**src/rtl/safety_island_err_recorder_if.sv**
```systemverilog
// Register-bus request/response bundle between a bus master and the safety island error recorder.
// One outstanding request at a time; the response follows acceptance by exactly one cycle.
interface safety_island_err_recorder_if #(
  parameter int AddrWidth = 32
);
  logic                 req_valid;
  logic                 req_ready;
  logic [AddrWidth-1:0] req_addr;
  logic                 req_write;
  logic [31:0]          req_wdata;
  logic                 rsp_valid;
  logic [31:0]          rsp_rdata;
  logic                 rsp_error;

  modport master (
    output req_valid, req_addr, req_write, req_wdata,
    input  req_ready, rsp_valid, rsp_rdata, rsp_error
  );

  modport slave (
    input  req_valid, req_addr, req_write, req_wdata,
    output req_ready, rsp_valid, rsp_rdata, rsp_error
  );
endinterface

```
**src/rtl/safety_island_err_recorder.sv**
```systemverilog
// Data-port bus-error recorder: captures error events into a small FIFO that software
// inspects and drains through a register window; interrupts while records are pending.
module safety_island_err_recorder #(
  parameter  int AddrWidth = 32,
  parameter  int Depth     = 4,
  localparam int CntWidth  = $clog2(Depth) + 1
) (
  input  logic                 clk_i,
  input  logic                 rst_i,
  input  logic                 err_valid_i,
  input  logic [AddrWidth-1:0] err_addr_i,
  input  logic                 err_we_i,
  safety_island_err_recorder_if.slave bus,
  output logic                 irq_o
);

  localparam int PtrWidth = $clog2(Depth);

  localparam logic [2:0] RegStatus = 3'd0;
  localparam logic [2:0] RegAddr   = 3'd1;
  localparam logic [2:0] RegInfo   = 3'd2;
  localparam logic [2:0] RegPop    = 3'd3;
  localparam logic [2:0] RegCtrl   = 3'd4;

  // Record storage
  logic [AddrWidth-1:0] fifo_addr [Depth];
  logic                 fifo_we   [Depth];
  logic [PtrWidth-1:0]  rd_ptr;
  logic [PtrWidth-1:0]  wr_ptr;
  logic [CntWidth-1:0]  count;
  logic [CntWidth-1:0]  count_next;
  logic                 overflow;
  logic [1:0]           ctrl;

  // Response registers
  logic                 rsp_valid;
  logic [31:0]          rsp_rdata;
  logic                 rsp_error;

  logic                 accept;
  logic [2:0]           reg_off;
  logic                 nonempty;
  logic                 full;
  logic                 pop_wr;
  logic                 pop;
  logic                 ovf_clr;
  logic                 push_req;
  logic                 push;
  logic                 drop;
  logic                 ctrl_we;
  logic [31:0]          rdata_next;
  logic                 error_next;
  logic                 unused_bits;

  assign unused_bits = ^{bus.req_addr[AddrWidth-1:5], bus.req_addr[1:0], bus.req_wdata[31:2]};

  // A single outstanding request: ready drops while its response is on the bus.
  assign bus.req_ready = ~rsp_valid;
  assign bus.rsp_valid = rsp_valid;
  assign bus.rsp_rdata = rsp_rdata;
  assign bus.rsp_error = rsp_error;

  assign accept   = bus.req_valid & ~rsp_valid;
  assign reg_off  = bus.req_addr[4:2];
  assign nonempty = (count != '0);
  assign full     = (count == CntWidth'(Depth));

  assign pop_wr   = accept & bus.req_write & (reg_off == RegPop);
  assign pop      = pop_wr & bus.req_wdata[0] & nonempty;
  assign ovf_clr  = pop_wr & bus.req_wdata[1];
  assign ctrl_we  = accept & bus.req_write & (reg_off == RegCtrl);

  // A pop in the same cycle frees the slot the new record lands in.
  assign push_req = err_valid_i & ctrl[0];
  assign push     = push_req & (~full | pop);
  assign drop     = push_req & full & ~pop;

  always_comb begin
    count_next = count;
    unique case ({push, pop})
      2'b10:   count_next = count + CntWidth'(1);
      2'b01:   count_next = count - CntWidth'(1);
      default: count_next = count;
    endcase
  end

  // Read data is formed from the state before this cycle's updates.
  always_comb begin
    // NOTE: every output of a combinational block gets a default first so no path infers a latch.
    rdata_next = '0;
    error_next = 1'b0;
    case (reg_off)
      RegStatus: if (!bus.req_write) begin
        rdata_next[0]             = nonempty;
        rdata_next[1]             = overflow;
        rdata_next[8 +: CntWidth] = count;
      end
      RegAddr: if (!bus.req_write && nonempty) begin
        rdata_next = 32'(fifo_addr[rd_ptr]);
      end
      RegInfo: if (!bus.req_write && nonempty) begin
        rdata_next[0] = fifo_we[rd_ptr];
        rdata_next[1] = 1'b1;
      end
      RegPop:  rdata_next = '0;
      RegCtrl: if (!bus.req_write) begin
        rdata_next[1:0] = ctrl;
      end
      default: error_next = 1'b1;
    endcase
  end

  // NOTE: record storage has no reset; the pointers and count define which slots are live.
  always_ff @(posedge clk_i) begin
    if (push) begin
      fifo_addr[wr_ptr] <= err_addr_i;
      fifo_we[wr_ptr]   <= err_we_i;
    end
  end

  always_ff @(posedge clk_i) begin
    if (rst_i) begin
      rd_ptr    <= '0;
      wr_ptr    <= '0;
      count     <= '0;
      overflow  <= 1'b0;
      ctrl      <= 2'b01;
      rsp_valid <= 1'b0;
      rsp_rdata <= '0;
      rsp_error <= 1'b0;
      irq_o     <= 1'b0;
    end else begin
      if (pop)  rd_ptr <= rd_ptr + PtrWidth'(1);
      if (push) wr_ptr <= wr_ptr + PtrWidth'(1);
      count     <= count_next;
      // A new drop wins over a same-cycle clear.
      overflow  <= (overflow & ~ovf_clr) | drop;
      if (ctrl_we) ctrl <= bus.req_wdata[1:0];
      rsp_valid <= accept;
      rsp_rdata <= (accept && !error_next) ? rdata_next : '0;
      rsp_error <= accept & error_next;
      irq_o     <= ctrl[1] & (nonempty | overflow);
    end
  end

endmodule
```
**src/flat_wrapper.sv**
```systemverilog
// flat-port wrapper written by rule: the top's interface ports become plain ports
module safety_island_err_recorder_flat 
#(
  parameter  int AddrWidth = 32,
  parameter  int Depth     = 4,
  localparam int CntWidth  = $clog2(Depth) + 1
)
  (clk_i, rst_i, err_valid_i, err_addr_i, err_we_i, irq_o, bus_req_valid, bus_req_addr, bus_req_write, bus_req_wdata, bus_req_ready, bus_rsp_valid, bus_rsp_rdata, bus_rsp_error);
  safety_island_err_recorder_if #(.AddrWidth(AddrWidth)) bus_i ();
  input  logic clk_i;
  input  logic rst_i;
  input  logic err_valid_i;
  input  logic [AddrWidth-1:0] err_addr_i;
  input  logic err_we_i;
  output logic irq_o;
  input wire logic [$bits(bus_i.req_valid)-1:0] bus_req_valid;
  input wire logic [$bits(bus_i.req_addr)-1:0] bus_req_addr;
  input wire logic [$bits(bus_i.req_write)-1:0] bus_req_write;
  input wire logic [$bits(bus_i.req_wdata)-1:0] bus_req_wdata;
  output wire logic [$bits(bus_i.req_ready)-1:0] bus_req_ready;
  output wire logic [$bits(bus_i.rsp_valid)-1:0] bus_rsp_valid;
  output wire logic [$bits(bus_i.rsp_rdata)-1:0] bus_rsp_rdata;
  output wire logic [$bits(bus_i.rsp_error)-1:0] bus_rsp_error;
  assign bus_i.req_valid = bus_req_valid;
  assign bus_i.req_addr = bus_req_addr;
  assign bus_i.req_write = bus_req_write;
  assign bus_i.req_wdata = bus_req_wdata;
  assign bus_req_ready = bus_i.req_ready;
  assign bus_rsp_valid = bus_i.rsp_valid;
  assign bus_rsp_rdata = bus_i.rsp_rdata;
  assign bus_rsp_error = bus_i.rsp_error;
  safety_island_err_recorder #(.AddrWidth(AddrWidth), .Depth(Depth)) u_core (.clk_i(clk_i), .rst_i(rst_i), .err_valid_i(err_valid_i), .err_addr_i(err_addr_i), .err_we_i(err_we_i), .bus(bus_i), .irq_o(irq_o));
endmodule
```
**config.mk**
```make
export PLATFORM = asap7
export DESIGN_NAME = safety_island_err_recorder_flat
export DESIGN_NICKNAME = d
export VERILOG_FILES = /design/src/rtl/safety_island_err_recorder_if.sv /design/src/rtl/safety_island_err_recorder.sv /design/src/flat_wrapper.sv
export SDC_FILE = /design/constraint.sdc
export NUM_CORES = 1
export LEC_CHECK = 0
export ABC_AREA = 1
export BUFFER_PORTS_ARGS = -buffer_cell BUFx4_ASAP7_75t_R
export CAP_MARGIN = 20
export CELL_PAD_IN_SITES_DETAIL_PLACEMENT = 1
export CELL_PAD_IN_SITES_GLOBAL_PLACEMENT = 1
export CORE_MARGIN = 2
export CORE_UTILIZATION = 40
export CORNER = BC
export CTS_CLUSTER_DIAMETER = 40
export DETAILED_ROUTE_END_ITERATION = 16
export GPL_TIMING_DRIVEN = 0
export HOLD_SLACK_MARGIN = 5.0
export PLACE_DENSITY = 0.77
export SLEW_MARGIN = 10
export SYNTH_ARGS = -nofsm -noshare
export SYNTH_HDL_FRONTEND = slang
export SYNTH_SLANG_ARGS = --single-unit
export TNS_END_PERCENT = 30
```
**constraint.sdc**
```tcl
# times in ps, capacitances in fF
create_clock -name clk_i -period 276 [get_ports clk_i]
set_input_delay 0 -clock clk_i [delete_from_list [all_inputs] [get_ports clk_i]]
set_output_delay 0 -clock clk_i [all_outputs]
set_load 3 [all_outputs]
```
==> results.toml, run 1 <==
[outcome]
outcome = "finished clean"

[worst_setup_path]
worstPathMaxFanout = 10
arrival_ps = 319
criticalPathCategory = "reg2reg"
worstSetupEndpointType = "flop"
critical_path_required_ps = 334
startpoint_type = "flop"
r2r-start = "u_core.count[0]$_SDFFE_PP0P_"
crit_start = "u_core.count[0]$_SDFFE_PP0P_"

[cells_and_area]
drive_gt1_frac = 0.4322
fin_util = 0.5292
fin_nets = 1336
syn_to_final_growth_pct = 29.69
n_antenna_cell = 0
layout_commonest_cell = "BUFx2"
n_fill_cell = 2007
layout_common_cells = "BUFx2, DFFHQNx1, INVx1"

[pwr]
p_switching_mw = 0.9485
p_int_mw = 2.476
p_per_area_mw_per_mm2 = 22150
p_sw_frac = 0.2770
peakVddDrop_mv = 7.548
pwr-share-comb = 0.258
p_seq_frac = 0.447
clkPwrFrac = 0.295
p_leak_nw = 93.88

[detailed_routing]
wl_m4_um = 158
viasPerCell = 6.494
top_layer = "M5"
first_iter_violations = 82
vias = 8916
routedWlPerCell_um = 2.141
drt-m2-wl_um = 1200
ant_nets = 0
route.detailed.drc = 0
wl_um = 2940
m3_length_um = 1527
first_pass_iters = 3

[clock_network]
cts_max_level = 4
cts_buffers = 17
cts.sinks = 179
clkTransAtPathRegs_ps = 16
cts_setup_buffers = 0
clk_latency_ps = 66
cts_tree = "built"
clockBufferDepth = 2
cts_root_buf = "BUFx4"

[sta]
rsz0062_at_grt = "no"
drv_slew = 0
setup_violations = 0
layout_setup_ws_ps = 14.57
skew_ps = 7.191
tns_ps = 0
finalCritPeriodShare = 0.9472
max_clock_freq_ghz = 3.825
min_period_ps = 261.4
max_slew_margin = 0.8348
worst_hold_slack_ps = 6.346
hold_viol_final = 0
tightest_slew_ps = 52.85

[logic_synthesis]
syn_avg_cell_area_um2 = 0.1318
synthCells = 904
synth_area_um2 = 119.2
yosys_warnings = 1
synth_nets = 1006
synth_seq_cells = 179
ys_seq_area_frac = 0.4379
synth.distinct_cells = 29

[floorplan]
boundaryPins = 138
start_util = 0.4081
core_area_um2 = 292.1
dieArea_um2 = 452.1
num_rows = 63
chipHeight_um = 21.26
die_w_um = 21.26

[place]
hpwl_um = 1898
routabilityCongestion = 0.5609
dpl_worst_slack_ps = 45.49
io_buffers = 76

[hold_path]
min-delay-path-class = "in2reg"
min-delay-start = "err_addr_i[25]"

[global_routing]
grt-ovfl-total = 0
grt_first_pass_wirelength_um = 4608
grt_max_degree = 17
grt_usage = 0.07914
grt_pass1_vias = 8850

[run]
maxCapViolCount = 0
cell type report:
class                   count  area (µm²)  area share
repair buffers            311       24.89      0.1610
multi-input cells         516       54.11      0.3500
inverters                 148       6.561     0.04244
flip-flops and latches    179       52.20      0.3377
well taps                 126       3.674     0.02377
plain buffers              61       6.328     0.04094
clock inverters             4      0.8311    0.005376
clock buffers              28       5.992     0.03877
timing repair:
item,4_1_cts,5_1_grt
hold buffers,229,6
endpoints found under the hold margin,152,7
gates resized for setup,0,0
power groups by stage:
stage / clock, mW / combinational, mW / sequential (mW)
2_1_floorplan: 0 / 0.693 / 1.55
3_3_place_gp: 0 / 0.757 / 1.56
3_5_place_dp: 0 / 0.768 / 1.57
4_1_cts: 1.02 / 0.875 / 1.53
5_1_grt: 1.04 / 0.926 / 1.54
6_report: 1.01 / 0.882 / 1.53
synth_stat cells:
cell type,number,area share
AND2x2,7,0.0051
AND2x4,1,0.0012
AND3x1,9,0.0066
AO21x1,107,0.079
AO32x1,6,0.0059
AOI21x1,38,0.037
BUFx12f,3,0.0066
BUFx2,28,0.017
BUFx3,12,0.0088
BUFx4f,6,0.0059
BUFx6f,12,0.015
DFFHQNx1,179,0.44
INVx1,144,0.053
INVx2,2,0.00098
INVx3,2,0.0012
NAND2x1,69,0.051
NAND2x2,24,0.029
NAND3x1,2,0.0027
NAND3x2,2,0.0049
NOR2x1,13,0.0095
NOR2x2,1,0.0012
NOR3x1,1,0.0013
OA211x2,2,0.0020
OA21x2,92,0.079
OAI21x1,136,0.13
OR2x2,1,0.00073
OR4x1,1,0.00086
OR5x1,3,0.0029
XOR2x2,1,0.0013
final timing paths:
check                                           end  slack, ps  cells after the start
setup reg to reg  u_core.fifo_addr[0][22]$_DFFE_PP_         15                     13
setup / recovery  u_core.fifo_addr[0][22]$_DFFE_PP_         15                     13
hold reg to reg   u_core.fifo_addr[3][14]$_DFFE_PP_         43                      2
hold / removal    u_core.fifo_addr[1][25]$_DFFE_PP_          6                      7
per-layer routing:
| layer | vias up | global-route usage |
|---|---|---|
| M7 | - | 0 |
| M3 | 305 | 0.1733 |
| M5 | 0 | 0.01496 |
| M4 | 57 | 0.01916 |
| M1 | 3592 | - |
| M6 | 0 | 0 |
| M2 | 4962 | 0.1727 |
state kept, by name (all words and copies together) (netlist names), named ones only:
signal	flops
u_core.fifo_addr	128
u_core.wr_ptr	2
u_core.rd_ptr	2
u_core.irq_o	1
u_core.bus.rsp_error	1
u_core.overflow	1
u_core.bus.rsp_valid	1
u_core.ctrl	2
u_core.fifo_we	4
u_core.bus.rsp_rdata	32
u_core.count	3
cells by family after synthesis:
logic type / share of synthesized area
AOI/OAI and AO/OA: 0.3354
xor gates and xnor gates: 0.001346
buffers and inverters: 0.1081
and+or+nand+nor: 0.1172
DFF: 0.4379
worst max-delay path, stage by stage (launching register included):
cell,delay [ps]
DFFHQNx1,52
NAND2x2,20
OAI21x1,14
INVx2,10
NAND2x2,6
BUFx2,21
NAND2x2,14
AND2x4,22
NAND2x2,12
BUFx12f,17
BUFx12f,20
NAND2x2,10
OAI21x1,8
BUFx2,14
per-stage QoR:
step | std cells | power, mW | cell area (µm²)
after floorplan | 904 | 2.244 | 119.2
after global placement | 1106 | 2.319 | 130.6
after detailed placement | 1106 | 2.334 | 130.6
after CTS | 1367 | 3.425 | 154.1
after global routing | 1373 | 3.514 | 154.6
final | 1373 | 3.424 | 154.6
No activity file was read; power rests on OpenSTA's default activity.
==> run 2, diff against run 1 <==
Settings changed: BUFFER_PORTS_ARGS -buffer_cell BUFx4_ASAP7_75t_R to not set, DONT_BUFFER_PORTS set to 1, PLACE_DENSITY 0.77 to 0.72.
==> run 2 against run 1 <==
  * Register-to-register slack worse by 7 ps
  * Die area did not move
  * Clock power shrank 11%
  * Sequential power about the same
  * Worst setup slack worse by 7.2 ps
  * Clock skew decreased by 1.0 ps
  * Clock-buffer cell count shrank 7
  * Routed wire length decreased by 0.65%
  * Maximum frequency fell by 2.7%
  * Total power shrank 4.2%
  * Critical path depth fell by 2
  * Worst hold slack improved by 0.22 ps
  * Critical endpoint is now u_core.fifo_addr[1][12]$_DFFE_PP_
  * Largest power group unchanged
==> results.toml, run 2 (synthesis results as in run 1) <==
[worst_setup_path]
r2r-end = "u_core.fifo_addr[1][12]$_DFFE_PP_"
critPathMaxStageDelay_ps = 59
startpoint_type = "flop"
arrival_ps = 321
worstSetupEndpointType = "flop"
worstPathMaxFanout = 10
critPathSlowestCell = "DFFHQNx1"
r2r_slack_ps = 7
reg2reg_depth = 11
critical_path_required_ps = 329
r2r-start = "u_core.bus.rsp_valid$_SDFF_PP0_"
cp_cell_sequence = "NAND3x2, NOR2x2, BUFx2, NAND2x2, NAND2x2, AND2x4, BUFx2, NAND2x2, BUFx4f, NAND2x1, OAI21x1"
criticalPathCategory = "reg2reg"
crit_top_cell = "NAND2x2"

[clock_network]
cts_setup_buffers = 0
clkTransAtPathRegs_ps = 16
cts_max_level = 4
cts_root_buf = "BUFx4"
cts.sinks = 179
cts_buffers = 17
cts_tree = "built"
clk_latency_ps = 66
clockBufferDepth = 2
cts_resized = 0

[detailed_routing]
route.detailed.drc = 0
first_iter_violations = 154
vias = 8722
viasPerCell = 6.461
wl_um = 2921
routedWlPerCell_um = 2.164
ant_nets = 0
first_pass_iters = 4

[place]
hpwl_um = 1884
routabilityCongestion = 0.5509
placed_area_um2 = 122.9
dp_cells = 1030
io_buffers = 0

[cells_and_area]
final_cells = 1350
fin_nets = 1313
largest_reg_flops = 128
top_register = "u_core.fifo_addr"
n_fill_cell = 2061
final_area_um2 = 149.8
n_antenna_cell = 0
layout_common_cells = "BUFx2, DFFHQNx1, INVx1"
layout_commonest_cell = "BUFx2"
syn_to_final_growth_pct = 25.69
largest_registers = "u_core.fifo_addr x128, u_core.bus.rsp_rdata x32, u_core.fifo_we x4"
fin_util = 0.5129
drive_gt1_frac = 0.4216

[run]
maxCapViolCount = 0

[outcome]
outcome = "finished clean"

[hold_path]
min-delay-path-class = "in2reg"
worst_hold_path.endpoint = "u_core.fifo_addr[0][6]$_DFFE_PP_"
holdPathStages = 8
min-delay-start = "err_addr_i[6]"

[global_routing]
globalRoutem2Util = 0.1708
top_usage_layer = "M2"
grt_use_m4 = 0.02146
grt_usage = 0.07621
grt_pass1_vias = 8302
grt-ovfl-total = 0
grt_max_degree = 18
grt_first_pass_wirelength_um = 4398
grt_util_m3 = 0.1582

[floorplan]
dieArea_um2 = 452.1
die_w_um = 21.26
core_area_um2 = 292.1
boundaryPins = 138
num_rows = 63
start_util = 0.4081
chipHeight_um = 21.26

[sta]
max_clock_freq_ghz = 3.723
skew_ps = 6.152
max_slew_margin = 0.8172
setup_violations = 0
tightest_slew_ps = 58.50
tns_ps = 0
drv_slew = 0
hold_viol_final = 0
finalCritPeriodShare = 0.9733
min_period_ps = 268.6

[pwr]
p_leak_nw = 88.46
peakVddDrop_mv = 6.761
finalPower_mw = 3.280
p_per_area_mw_per_mm2 = 21900
[run 2: cell count changes in the layout (fill, tap and decap cells not counted)]
cell | before | now
CKINVDCx6p67 | 0 | 1
INVx6 | 1 | 3
BUFx4 | 77 | 1
BUFx12 | 6 | 1
BUFx4f | 9 | 7
CKINVDCx5p33 | 2 | 1
BUFx2 | 263 | 317
INVx8 | 0 | 2
BUFx24 | 2 | 1
INVx5 | 0 | 4
INVx3 | 3 | 2
[run 2: layout make-up]
cell class,instances,area [µm²],share of cell area
Buffer,61,6.328,0.04224
Clock buffer,21,4.228,0.02822
Multi-Input combinational cell,516,54.11,0.3612
Inverter,148,6.561,0.04380
Tap cell,126,3.674,0.02453
Timing Repair Buffer,288,21.00,0.1401
Clock inverter,11,1.720,0.01148
Sequential cell,179,52.20,0.3484
[run 2: worst max-delay path: cells and delay by family, from the launching register on]
kind,cells,cell delay [ps]
simple gates,7,112
buf+inv,3,65
flops,1,59
compound gates,1,7
[run 2: worst max-delay path by stage]
| stage | start | endpoint | slack, ps | cells after the start |
|---|---|---|---|---|
| global placement | u_core.bus.rsp_valid$_SDFF_PP0_ | u_core.fifo_addr[0][22]$_DFFE_PP_ | 45 | 10 |
| global route | u_core.bus.rsp_valid$_SDFF_PP0_ | u_core.fifo_addr[1][12]$_DFFE_PP_ | -0.7 | 11 |
| CTS | u_core.count[1]$_SDFFE_PP0P_ | u_core.fifo_addr[1][13]$_DFFE_PP_ | 15 | 13 |
| floorplan | u_core.bus.rsp_valid$_SDFF_PP0_ | u_core.fifo_addr[0][15]$_DFFE_PP_ | 63 | 10 |
| finish | u_core.bus.rsp_valid$_SDFF_PP0_ | u_core.fifo_addr[1][12]$_DFFE_PP_ | 7 | 11 |
| detailed placement | u_core.bus.rsp_valid$_SDFF_PP0_ | u_core.fifo_addr[0][17]$_DFFE_PP_ | 41 | 10 |
[run 2: what timing repair did]
item | CTS | global route
setup endpoints to repair | 0 | 0
hold buffers | 214 | 74
hold endpoints to repair | 159 | 55
[run 2: metal layers]
layer | routed length (µm) | part of all wire
M2 | 1190 | 0.41
M3 | 1500 | 0.51
M4 | 160 | 0.055
M5 | 70 | 0.024
M6 | 0 | 0
M7 | 0 | 0
[run 2: per-stage QoR]
step           hold WS [ps]  setup WS (ps)
2_1_floorplan         10.27          63.23
3_3_place_gp          11.48          44.83
5_1_grt               7.198        -0.7096
4_1_cts              -55.13          15.44
3_5_place_dp          11.70          40.74
6_report              6.569          7.380
[run 2: where the power goes]
| part | leakage [nW] | total [mW] | internal, mW | switching (mW) |
|---|---|---|---|---|
| registers | 27.9 | 1.53 | 1.40 | 0.131 |
| logic | 55.4 | 0.856 | 0.435 | 0.421 |
| clock network | 5.11 | 0.894 | 0.465 | 0.430 |
| total | 88.5 | 3.28 | 2.30 | 0.982 |
